**src/rtl/dmem_arb_pkg.sv**
```systemverilog
// dmem_arb_pkg: shared types and DMEM geometry for the port-B arbiter
package dmem_arb_pkg;
  localparam int DMEM_AW = 11;
  localparam int DMEM_DW = 16;
  typedef enum logic [1:0] {ARB_IDLE, ARB_CCD, ARB_ACC} arb_state_t;
  typedef enum logic {OWN_CCD, OWN_ACC} owner_t;
endpackage

```
**src/rtl/dmem_rd_return.sv**
```systemverilog
// dmem_rd_return: RD_LAT-deep read-valid pipe and accelerator read-data capture
module dmem_rd_return
  import dmem_arb_pkg::*;
#(
  parameter int DW     = DMEM_DW,
  parameter int RD_LAT = 1
) (
  input  logic          clk,
  input  logic          rst_n,
  input  logic          rd_issue,
  input  logic [DW-1:0] ram_q,
  output logic [DW-1:0] rdata,
  output logic          rvalid
);
  logic [RD_LAT-1:0] vld;
  logic [DW-1:0]     rdata_q;
  always_ff @(posedge clk or negedge rst_n) begin
    if (!rst_n) begin
      vld     <= '0;
      rdata_q <= '0;
    end else begin
      vld <= (vld << 1) | RD_LAT'(rd_issue);
      if (vld[RD_LAT-1]) rdata_q <= ram_q;
    end
  end
  assign rvalid = vld[RD_LAT-1];
  // q_b is live in the tail cycle; the register keeps it afterwards
  assign rdata  = rvalid ? ram_q : rdata_q;
endmodule

```
**src/rtl/dmem_portb_arbiter.sv**
```systemverilog
// dmem_portb_arbiter: round-robin, burst-bounded CCD/accelerator arbiter for DMEM port B
// Optional transfer/contention counters: define DMEM_PORTB_ARB_STATS_EN
module dmem_portb_arbiter
  import dmem_arb_pkg::*;
#(
  parameter int AW        = DMEM_AW,
  parameter int DW        = DMEM_DW,
  parameter int MAX_BURST = 16,
  parameter int RD_LAT    = 1
) (
  input  logic          clk,
  input  logic          rst_n,
  input  logic          halt,
  input  logic          ccd_req,
  input  logic          ccd_wren,
  input  logic [AW-1:0] ccd_addr,
  input  logic [DW-1:0] ccd_data,
  output logic          ccd_gnt,
  input  logic          acc_req,
  input  logic          acc_rden,
  input  logic          acc_wren,
  input  logic [AW-1:0] acc_addr,
  input  logic [DW-1:0] acc_wdata,
  output logic          acc_gnt,
  output logic [DW-1:0] acc_rdata,
  output logic          acc_rvalid,
  output logic [AW-1:0] ram_address_b,
  output logic [DW-1:0] ram_data_b,
  output logic          ram_rden_b,
  output logic          ram_wren_b,
  input  logic [DW-1:0] ram_q_b
`ifdef DMEM_PORTB_ARB_STATS_EN
  ,
  output logic [15:0]   ccd_xfer_cnt,
  output logic [15:0]   acc_xfer_cnt,
  output logic [15:0]   contend_cnt
`endif
);
  arb_state_t state, state_nx;
  owner_t     last_owner;
  logic [7:0] burst_cnt;
  logic       at_limit;
  assign at_limit = burst_cnt == 8'(MAX_BURST - 1);
  always_comb begin
    state_nx = ARB_IDLE;
    case (state)
      ARB_IDLE: state_nx = ccd_req && acc_req ? (last_owner == OWN_ACC ? ARB_CCD : ARB_ACC) :
                           ccd_req ? ARB_CCD : acc_req ? ARB_ACC : ARB_IDLE;
      ARB_CCD:  state_nx = !ccd_req ? (acc_req ? ARB_ACC : ARB_IDLE) :
                           acc_req && at_limit ? ARB_ACC : ARB_CCD;
      ARB_ACC:  state_nx = !acc_req ? (ccd_req ? ARB_CCD : ARB_IDLE) :
                           ccd_req && at_limit ? ARB_CCD : ARB_ACC;
      default:  state_nx = ARB_IDLE;
    endcase
  end
  always_ff @(posedge clk or negedge rst_n) begin
    if (!rst_n) begin
      state      <= ARB_IDLE;
      burst_cnt  <= '0;
      last_owner <= OWN_ACC;
    end else begin
      state     <= state_nx;
      burst_cnt <= state_nx != state ? '0 :
                   state != ARB_IDLE && !at_limit ? burst_cnt + 8'd1 : burst_cnt;
      if (state_nx != state && state_nx != ARB_IDLE)
        last_owner <= state_nx == ARB_CCD ? OWN_CCD : OWN_ACC;
    end
  end
  logic rd_issue;
  assign ccd_gnt       = state == ARB_CCD;
  assign acc_gnt       = state == ARB_ACC;
  assign ram_address_b = ccd_gnt ? ccd_addr : acc_gnt ? acc_addr : '0;
  assign ram_data_b    = ccd_gnt ? ccd_data : acc_gnt ? acc_wdata : '0;
  assign ram_wren_b    = ((ccd_gnt & ccd_wren) | (acc_gnt & acc_wren)) & ~halt;
  // a simultaneous write takes the cycle, so no read is issued with it
  assign rd_issue      = acc_gnt & acc_rden & ~acc_wren;
  assign ram_rden_b    = rd_issue;
  dmem_rd_return #(.DW(DW), .RD_LAT(RD_LAT)) u_rd_return (
    .clk      (clk),
    .rst_n    (rst_n),
    .rd_issue (rd_issue),
    .ram_q    (ram_q_b),
    .rdata    (acc_rdata),
    .rvalid   (acc_rvalid)
  );
`ifdef DMEM_PORTB_ARB_STATS_EN
  always_ff @(posedge clk or negedge rst_n) begin
    if (!rst_n) begin
      ccd_xfer_cnt <= '0;
      acc_xfer_cnt <= '0;
      contend_cnt  <= '0;
    end else begin
      if (ccd_gnt && ccd_wren) ccd_xfer_cnt <= ccd_xfer_cnt + 16'd1;
      if (acc_gnt && (acc_wren || acc_rden)) acc_xfer_cnt <= acc_xfer_cnt + 16'd1;
      if ((ccd_req && !ccd_gnt) || (acc_req && !acc_gnt)) contend_cnt <= contend_cnt + 16'd1;
    end
  end
`endif
endmodule
```
**config.mk**
```make
export PLATFORM = ihp-sg13g2
export DESIGN_NAME = dmem_portb_arbiter
export DESIGN_NICKNAME = d
export VERILOG_FILES = /design/src/rtl/dmem_arb_pkg.sv /design/src/rtl/dmem_rd_return.sv /design/src/rtl/dmem_portb_arbiter.sv
export SDC_FILE = /design/constraint.sdc
export NUM_CORES = 1
export LEC_CHECK = 0
export BUFFER_PORTS_ARGS = -buffer_cell sg13g2_buf_2
export CAP_MARGIN = 25
export CORE_ASPECT_RATIO = 1.4
export CORE_MARGIN = 24
export CORE_UTILIZATION = 40
export CTS_CLUSTER_DIAMETER = 80
export DETAILED_ROUTE_END_ITERATION = 8
export PLACE_DENSITY = 0.8
export SYNTH_ARGS = -nofsm -noshare
export SYNTH_HDL_FRONTEND = slang
export SYNTH_SLANG_ARGS = --single-unit
```
**constraint.sdc**
```tcl
create_clock -name clk -period 1.55 [get_ports clk]
set_clock_uncertainty 0.1 [all_clocks]
set_input_delay 0.2325 -clock clk [delete_from_list [all_inputs] [get_ports clk]]
set_output_delay 0.2325 -clock clk [all_outputs]
set_load 0.01 [all_outputs]
```
* Yosys cells after proc, flatten, opt, wreduce, memory -nomap -nowiden
Index checks and enable logic that the tools add are counted.
** Word-level totals
- Input port bits :: 78
- Register bits after elaboration :: 28
- Logic and storage cells :: 47
- Output and inout port bits :: 48
** Cells by class
- Bitwise operators :: 8
- Reduce and logical (&&, ||, !) cells :: 10
- Muxes and demuxes :: 18
- $add $sub $neg :: 1
- Equal/unequal tests :: 5
** Operators with widths (number)
- $mux 16 :: 3
- $mux 11 :: 2
- $mux 2 :: 8
- $mux 8 :: 2
- $add 8x1->8 const B :: 1
- $eq 8x4->1 const B :: 1
- $pmux 2 s3 :: 1
- $reduce_bool 2->1 :: 3
- $and 1x1->1 :: 5
- $logic_and 1x1->1 :: 5
- $eq 2x1->1 const B :: 2
- $eq 2x2->1 const B :: 1
- $logic_not 2->1 :: 1
- $mux 1 :: 2
- $ne 2x2->1 :: 1
- $not 1->1 :: 2
- $logic_not 1->1 :: 1
- $or 1x1->1 :: 1

* Logic depth before layout (Yosys ltp)
Gate-level depths: netlist of run 1.
- Word-level depth :: 7
- Gate-level depth with buffers :: 6

* Modules after synthesis
A second synthesis of run 1 with hierarchy kept.
** Second synthesis, totals
- Cells, all modules :: 176
- Area total of the unflattened synthesis :: 2912.9 µm²
** Modules (own cells, without submodules)
- dmem_portb_arbiter :: cells an instance 141, instances 1, area an instance 1688.1 µm²
- dmem_rd_return :: cells an instance 35, instances 1, area an instance 1224.7 µm²

* Worst setup path before layout of run 1
Ideal clock, no wire load.
- Path type :: register to output
- Start point :: register u_rd_return.vld, in the netlist u_rd_return.rvalid
- End point :: output port acc_rdata[10]
- Setup slack :: 0.406 ns
- Data arrival time :: 0.811 ns
- Cell stages (with the launch flop) :: 4
- Path buffers :: 2
- Required time :: 1.217 ns
- Path through :: dfrbpq_1 -> buf_1 -> buf_1 -> mux2_1
** On the way
- Word-level cells in the longest chain between the ends :: 1
** Ends and longest elaborated chain
- from (decl) :: line dmem_rd_return.sv:15 : logic [RD_LAT-1:0] vld;
- from (signal assigned) :: line dmem_rd_return.sv:22 : vld <= (vld << 1) | RD_LAT'(rd_issue);
- $mux 16
- to (decl) :: line dmem_portb_arbiter.sv:25 : output logic [DW-1:0] acc_rdata,
Every way passes these cells.

* Final worst setup path of run 1
- Start point :: register state[0]
- End point :: output port ram_address_b[6]
** On the way
- Word-level cells in the longest chain between the ends :: 3
** Ends and longest elaborated chain
- from (decl) :: line dmem_portb_arbiter.sv:39 : arb_state_t state, state_nx;
- from (signal assigned) :: line dmem_portb_arbiter.sv:62 : state <= state_nx;
- $eq 2x2->1 :: line dmem_portb_arbiter.sv:71 : assign acc_gnt = state == ARB_ACC;
- $mux 11 :: line dmem_portb_arbiter.sv:72 : assign ram_address_b = ccd_gnt ? ccd_addr : acc_gnt ? acc_addr : '0;
- $mux 11 * :: line dmem_portb_arbiter.sv:72
- to (decl) :: line dmem_portb_arbiter.sv:27 : output logic [AW-1:0] ram_address_b,
Mark *: on every way between the ends. The rest lies on a longest branch, timed or not.

==> flow_summary.yaml, run 1 <==
worst_hold_path:
  hold_start: "acc_wren"
  holdCritPathClass: "in2reg"
  hold_depth: 2
  whs_endpoint: "u_rd_return.rvalid"
final_layout:
  area_delta_synth_final_pct: 42.7
  layout_common_cells: "buf_2, inv_1, a22oi_1"
  fill_cells: 376
  drive_above_1_share: 0.434
  final_cell_area_um2: 4130
  num_antenna_cells: 0
  nets: 396
  final_common_cell: "buf_2"
  fin_cells: 316
critical_path:
  cp_max_fo: 8
  cp-start-kind: "flip-flop"
  required_ns: 1.22
  worstSetupPathType: "reg2out"
  timing.rr.start: "burst_cnt[4]"
  reg2reg_to: "burst_cnt[3]"
  reg2regPathDepth: 5
  crit_path_start: "state[0]"
  ff2ff_setup_slack_ns: 0.31
  crit_path_end_kind: "primary output"
  cp.arrival_ns: 1.10
clocking:
  cts_hold_buf: 0
  post_cts.repair.setup_buffers: 0
  cts_root_buffer: "buf_4"
  clk_latency_ns: 0.19
  cts-htree-levels: 2
  clockBufferDepth: 2
  numCtsBuffers: 5
  clkSinkCount: 28
  cts_resized: 0
  cts.clk_slew.worst_paths_ns: 0.05
  cts_tree: "built"
power_and_ir_drop:
  p_leak_nw: 188
  vdd_drop_max_mv: 2.43
  p_int_w: 0.00170
  powerDensity_nw_per_um2: 538
  sw_frac_of_total: 0.236
  comb_power_share: 0.310
  power_frac_clock: 0.114
  seqPwrFrac: 0.576
  switchingPower_w: 0.000524
drt:
  via_per_inst: 5.10
  first_iter_violations: 78
  drt_pass1_iterations: 4
  wl_per_cell_um: 27.3
  route.detailed.drc: 0
  vias: 1613
  ant_nets: 0
  wl_mm: 8.64
floorplan:
  rows: 25
  die_area_um2: 17800
  die_w_um: 120
  io_pins: 126
  start_util: 0.428
  num_tap_cells: 0
  die_h_um: 149
  core_um2: 6760
global_route:
  grt_pass1_vias: 1698
  grt_first_pass_wirelength_mm: 12.3
  antenna_found_initial: 0
  overflow: 0
  grt_max_degree: 9
  grtUsageTotal: 0.0652
logic_synthesis:
  synth-seq-cells: 28
  synth_seq_area_share: 0.474
  syn-num-nets: 256
  ys_warn_count: 1
  postSynthAreaPerCell_um2: 16.3
  netlist_area_um2: 2900
  yosys.cell_types.count: 28
  syn_inst: 178
  synth_flop_cell: "dfrbpq_1"
placement:
  io_buffers: 125
  placedCellCount: 311
  routabilityCongestion: 0.601
  dp_slack_ns: 0.258
  placed_cell_area_um2: 4050
  dp_hpwl_mm: 7.59
sta:
  rsz0062_at_grt: "no"
  slew_violations: 0
  setup_ws_ns: 0.121
  final.period_utilization: 0.922
  fanout_violations: 0
  max_freq_mhz: 700
  hold_violations: 0
  worstMarginPinSlew_ns: 0.232
  finalSetupTns_ns: 0
  setup_viol: 0
  fin_crit_ns: 1.43
  max_slew_margin: 0.907
outcome:
  status: "finished clean"
job:
  cap_violations: 0
==> flip-flops by register name (all words and copies together), names as in the netlist <==
register             cells
state                    2
u_rd_return.rvalid       1
u_rd_return.rdata_q     16
burst_cnt                8
last_owner               1
==> stage by stage <==
stage / utilization / power (W) / hold WS [ns]
floorplan: - / 0.00162 / 0.185
global placement: 0.600 / 0.00197 / 0.201
detailed placement: 0.600 / 0.00199 / 0.211
CTS: 0.610 / 0.00224 / 0.0739
global route: 0.612 / 0.00233 / 0.0653
finish: 0.612 / 0.00222 / 0.0767
==> critical path, stage by stage, from the launching register on <==
cell and delay (ns):
dfrbpq_1 0.21, nor2b_1 0.13, buf_1 0.18, buf_2 0.17, a22oi_1 0.10, inv_1 0.04
buf_2 0.09
==> synth_stat cells (4+ instances only) <==
library cell   n  area [um^2]
buf_2          4         36.3
inv_1         31          169
dfrbpq_1      28         1370
nor2_1         8         58.1
a21oi_1        5         45.4
mux2_1        16          290
and2_1         6         54.4
nand2_1        6         43.5
a221oi_1       4         58.1
nor2b_1        4         36.3
nand3_1        7         63.5
o21ai_1        4         36.3
a22oi_1       29          315
buf_1          6         43.5
xor2_1         4         58.1
==> cell type report <==
class	instances	area, um^2	share of cell area
sequential	28	1370	0.332
clock buffer	5	72.6	0.0176
timing repair buffer	146	1290	0.313
inverter	31	169	0.0408
multi-input combinational	106	1230	0.297
==> worst max-delay path by stage <==
stage	slack, ns	end
global route	0.005	ram_data_b[4]
CTS	0.04	ram_address_b[6]
floorplan	0.41	acc_rdata[10]
finish	0.12	ram_address_b[6]
global placement	0.30	ram_data_b[1]
detailed placement	0.26	ram_address_b[6]
==> routing by layer <==
metal	track usage	up-vias	routed length (um)
Metal1	-	918	-
Metal4	0	0	70
Metal5	0	-	0
Metal3	0.116	15	4300
Metal2	0.147	680	4270
==> logic make-up (layout without fill, tap and decap cells) <==
family | after synthesis | after routing | synth area share
buf+inv | 44 | 182 | 0.104
simple gates | 42 | 42 | 0.135
xor+xnor | 5 | 5 | 0.0251
flops | 28 | 28 | 0.474
compound gates | 43 | 43 | 0.161
mux | 16 | 16 | 0.100
==> power groups by stage <==
| stage | registers [W] | clock network (W) | logic [W] |
|---|---|---|---|
| floorplan | 0.00127 | 0 | 0.000347 |
| finish | 0.00128 | 0.000254 | 0.000689 |
| global route | 0.00129 | 0.000279 | 0.000760 |
| detailed placement | 0.00129 | 0 | 0.000695 |
| global placement | 0.00128 | 0 | 0.000682 |
| CTS | 0.00128 | 0.000262 | 0.000699 |
Power figures use the tool's default switching activity.
==> run 2, diff against run 1 <==
--- a/config.mk
+++ b/config.mk
@@ -13,6 +13,7 @@
 export CTS_CLUSTER_DIAMETER = 80
 export DETAILED_ROUTE_END_ITERATION = 8
 export PLACE_DENSITY = 0.8
+export RECOVER_POWER = 50
 export SYNTH_ARGS = -nofsm -noshare
 export SYNTH_HDL_FRONTEND = slang
 export SYNTH_SLANG_ARGS = --single-unit
==> flow_summary.yaml, run 2 (same netlist as run 1, synthesis figures left out) <==
outcome:
  status: "finished clean"
worst_hold_path:
  hold_depth: 2
  holdCritPathClass: "in2reg"
floorplan:
  die_h_um: 149
  die_area_um2: 17800
  start_util: 0.428
  num_tap_cells: 0
  io_pins: 126
  core_um2: 6760
  die_w_um: 120
  rows: 25
global_route:
  grtUsageTotal: 0.0652
  antenna_found_initial: 0
  grt_max_degree: 9
  grt_first_pass_wirelength_mm: 12.3
  overflow: 0
  grt_pass1_vias: 1698
sta:
  hold_ws_ns: 0.0759
  rsz0062_at_grt: "no"
  setup_viol: 0
  fin_crit_ns: 1.43
  worstMarginPinSlew_ns: 0.383
  hold_violations: 0
  max_freq_mhz: 699
  final.period_utilization: 0.923
  slew_violations: 0
  finalSetupTns_ns: 0
  max_slew_margin: 0.847
  fanout_violations: 0
clocking:
  cts_tree: "built"
  clkSinkCount: 28
  cts_root_buffer: "buf_4"
  numCtsBuffers: 5
  clk_latency_ns: 0.19
  clockBufferDepth: 2
  cts.clk_slew.worst_paths_ns: 0.05
  cts_hold_buf: 0
  cts-htree-levels: 2
final_layout:
  final_cell_area_um2: 4110
  ff_latch_area_um2: 1370
  fin_util: 0.608
  layout_common_cells: "buf_2, inv_1, a22oi_1"
  fin_cells: 316
  fill_cells: 381
  drive_above_1_share: 0.405
  biggestRegsByFlops: "u_rd_return.rdata_q x16, burst_cnt x8, state x2"
  final_common_cell: "buf_2"
  area_delta_synth_final_pct: 41.9
  largest_register_ffs: 16
  nets: 396
  num_antenna_cells: 0
  largest_register: "u_rd_return.rdata_q"
  multi_input_area_um2: 1220
job:
  cap_violations: 0
placement:
  io_buffers: 125
  placedCellCount: 311
  placed_cell_area_um2: 4050
  dp_hpwl_mm: 7.59
  routabilityCongestion: 0.601
power_and_ir_drop:
  comb_power_share: 0.307
  p_int_w: 0.00169
  p_leak_nw: 188
  powerDensity_nw_per_um2: 539
  switchingPower_w: 0.000524
  power_frac_clock: 0.115
  seqPwrFrac: 0.578
  sw_frac_of_total: 0.237
  vdd_drop_max_mv: 2.52
drt:
  metal4WireLength_um: 66
  drt_pass1_iterations: 4
  ant_nets: 0
  vias: 1615
  wl_metal2_mm: 4.26
  dr_wl_metal3_mm: 4.31
  wl_mm: 8.64
  wl_per_cell_um: 27.3
  first_iter_violations: 81
  route.detailed.drc: 0
  via_per_inst: 5.11
critical_path:
  worstSetupPathType: "reg2out"
  cp.arrival_ns: 1.10
  crit_path_end_kind: "primary output"
  cp_max_fo: 8
  reg2regPathDepth: 5
  required_ns: 1.22
  cp-start-kind: "flip-flop"
==> run 2: worst paths after layout <==
kind,to,start,slack [ns]
hold reg to reg,u_rd_return.rdata_q[8],u_rd_return.rdata_q[8],0.22
setup / recovery,ram_address_b[6],state[0],0.12
min in group asynchronous,burst_cnt[5],rst_n,0.24
hold / removal,u_rd_return.rvalid,acc_wren,0.08
setup reg to reg,burst_cnt[3],burst_cnt[4],0.17
max in group asynchronous,u_rd_return.rdata_q[8],rst_n,0.71
==> run 2: repair_timing <==
action	4_1_cts	5_1_grt
setup buffers	0	0
endpoints found under the setup margin	0	15
gates resized for setup	0	3
==> run 2: per-stage QoR <==
step / power, W / setup WS (ns)
after floorplan: 0.00162 / 0.406
after global placement: 0.00197 / 0.298
after detailed placement: 0.00199 / 0.258
after CTS: 0.00224 / 0.0367
after global routing: 0.00232 / 0.00478
final: 0.00221 / 0.120
==> run 2: area by class of cell <==
class	instances	share of cell area
Multi-Input combinational cell	106	0.296
Clock buffer	5	0.0177
Sequential cell	28	0.334
Timing Repair Buffer	146	0.311
Inverter	31	0.0411
==> run 2: power groups by stage <==
| stage | clock, W | combinational [W] | sequential (W) |
|---|---|---|---|
| after global routing | 0.000279 | 0.000750 | 0.00129 |
| final | 0.000255 | 0.000679 | 0.00128 |
| after detailed placement | 0 | 0.000695 | 0.00129 |
| after global placement | 0 | 0.000682 | 0.00128 |
| after CTS | 0.000262 | 0.000699 | 0.00128 |
| after floorplan | 0 | 0.000347 | 0.00127 |
==> run 2: worst max-delay path: stages (launching register included) <==
cell	delay [ns]
dfrbpq_1	0.21
nor2b_1	0.13
buf_1	0.18
buf_2	0.17
a22oi_1	0.10
inv_1	0.04
buf_2	0.09
==> run 2: per-layer routing <==
metal,part of all wire,GRT usage
Metal2,0.49,0.147
Metal3,0.50,0.116
Metal4,0.0076,0
Metal5,0,0
==> run 3, diff against run 2 <==
--- a/config.mk
+++ b/config.mk
@@ -9,11 +9,12 @@
 export CAP_MARGIN = 25
 export CORE_ASPECT_RATIO = 1.4
 export CORE_MARGIN = 24
-export CORE_UTILIZATION = 40
+export CORE_UTILIZATION = 43
 export CTS_CLUSTER_DIAMETER = 80
 export DETAILED_ROUTE_END_ITERATION = 8
-export PLACE_DENSITY = 0.8
+export PLACE_DENSITY = 0.85
 export RECOVER_POWER = 50
 export SYNTH_ARGS = -nofsm -noshare
 export SYNTH_HDL_FRONTEND = slang
+export SYNTH_HIERARCHICAL = 1
 export SYNTH_SLANG_ARGS = --single-unit
==> flow_summary.yaml, run 3 <==
outcome:
  status: "finished clean"
logic_synthesis:
  postSynthAreaPerCell_um2: 16.6
  synth_top_cell_by_area: "dfrbpq_1"
  syn-num-nets: 254
  synth.most_common_cell: "inv_1"
  synth.area.top_cells: "dfrbpq_1, a22oi_1, mux2_1"
  ys_warn_count: 4
  netlist_area_um2: 2910
  yosys.cell_types.count: 27
  ys_top_cells_by_count: "inv_1, a22oi_1, dfrbpq_1"
  syn_inst: 176
  synth-seq-cells: 28
  synth_top_area_share: 0.471
  synth_seq_area_share: 0.471
  synth_flop_cell: "dfrbpq_1"
sta:
  max_slew_margin: 0.896
  fin_crit_ns: 1.41
  finalSetupTns_ns: 0
  fanout_violations: 0
  hold_violations: 0
  max_freq_mhz: 707
  setup_viol: 0
  final.period_utilization: 0.913
  rsz0062_at_grt: "no"
  slew_violations: 0
  worstMarginPinSlew_ns: 0.260
  hold_ws_ns: 0.0763
drt:
  wl_per_cell_um: 28.8
  top_layer: "Metal4"
  drt_pass1_iterations: 4
  dr_wl_metal3_mm: 3.02
  ant_nets: 0
  wl_metal2_mm: 5.71
  via_per_inst: 5.60
  first_iter_violations: 105
  metal4WireLength_um: 338
  route.detailed.drc: 0
  vias: 1765
  wl_mm: 9.06
power_and_ir_drop:
  power_w: 0.00223
  vdd_drop_max_mv: 1.99
  p_leak_nw: 180
  powerDensity_nw_per_um2: 540
floorplan:
  io_pins: 126
  rows: 25
  core_um2: 6530
  start_util: 0.446
  die_area_um2: 17100
  num_tap_cells: 0
  die_h_um: 145
  die_w_um: 118
placement:
  dp_hpwl_mm: 7.92
  io_buffers: 125
  routabilityCongestion: 0.549
critical_path:
  crit_path_end_kind: "primary output"
  cp_max_fo: 8
  crit_path_start: "state[0]"
  cp-start-kind: "flip-flop"
  cp.arrival_ns: 1.08
  timing.rr.start: "burst_cnt[4]"
  required_ns: 1.22
  worstSetupPathType: "reg2out"
clocking:
  cts_root_buffer: "buf_4"
  cts-htree-levels: 2
  clockBufferDepth: 2
  cts.clk_slew.worst_paths_ns: 0.05
  post_cts.repair.setup_buffers: 0
  clkSinkCount: 28
  clk_latency_ns: 0.19
  cts_tree: "built"
  numCtsBuffers: 5
global_route:
  overflow: 0
  grtUsageTotal: 0.0723
  antenna_found_initial: 0
  grt_pass1_vias: 1758
  grt_first_pass_wirelength_mm: 13.2
  grt_max_degree: 9
final_layout:
  area_delta_synth_final_pct: 41.6
  fin_util: 0.632
  largest_register: "u_rd_return/rdata_q"
  final_common_cell: "buf_2"
  layout_common_cells: "buf_2, inv_1, a22oi_1"
  nets: 395
  drive_above_1_share: 0.448
  num_antenna_cells: 0
  biggestRegsByFlops: "u_rd_return/rdata_q x16, burst_cnt x8, state x2"
  largest_register_ffs: 16
worst_hold_path:
  hold_start: "acc_wren"
  holdCritPathClass: "in2reg"
job:
  cap_violations: 0
[run 3: cell count changes after synthesis, sizes merged, moves of 3 or more]
cell,before,now
nor2,8,11
nor3,1,7
and2,6,3
nand2,7,3
a21oi,5,2
o21ai,4,7
[run 3: metrics by stage]
stage	cell area (um^2)	cells	setup WS, ns
global placement	4050	310	0.279
CTS	4130	315	0.0498
detailed placement	4050	310	0.203
floorplan	2910	176	0.351
finish	4130	315	0.136
global route	4130	315	0.00601
[run 3: cell families (layout without fill, tap and decap cells)]
family                    after synthesis  in the layout  synth area share
buffers and inverters                  45            184             0.120
AOI/OAI and AO/OA                      41             41             0.152
and+or+nand+nor                        43             43             0.139
DFF                                    28             28             0.471
muxes                                  16             16             0.103
xor gates and xnor gates                3              3            0.0149
[run 3: layer usage]
layer,vias up,global-route usage
Metal2,801,0.217
Metal4,0,0.00380
Metal1,915,-
Metal5,-,0
Metal3,49,0.0851
[run 3: repair_timing]
| action | 4_1_cts | 5_1_grt |
|---|---|---|
| setup endpoints to repair | 7 | 16 |
| gates resized for setup | 1 | 4 |
| hold buffers | 0 | 0 |
| hold endpoints to repair | 0 | 0 |
[run 3: power breakdown]
| part | total, W | internal [W] | switching (W) |
|---|---|---|---|
| combinational | 0.000698 | 0.000355 | 0.000343 |
| clock | 0.000255 | 0.000119 | 0.000136 |
| sequential | 0.00128 | 0.00123 | 0.0000469 |
| total | 0.00223 | 0.00170 | 0.000526 |
[run 3: area by class of cell]
type / count / area (um^2)
inverter: 33 / 181
timing repair buffer: 146 / 1300
sequential: 28 / 1370
fill: 331 / 2410
clock buffer: 5 / 72.6
multi-input combinational: 103 / 1200
[run 3: final timing paths]
check                                endpoint  slack [ns]  depth (start not counted)
max                             ram_data_b[6]        0.14                          7
min                        u_rd_return/rvalid        0.08                          2
max reg2reg                          state[0]        0.27                          5
min reg2reg                      burst_cnt[2]        0.22                          2
max in group asynchronous        burst_cnt[3]        0.84                          2
min in group asynchronous            state[1]        0.19                          1
[run 3: critical path, cell delays in order, from the launching register on]
cell and delay (ns):
dfrbpq_1 0.26, inv_2 0.08, nor2_2 0.11, buf_2 0.14, buf_8 0.09, a22oi_1 0.07
inv_1 0.04, buf_2 0.08
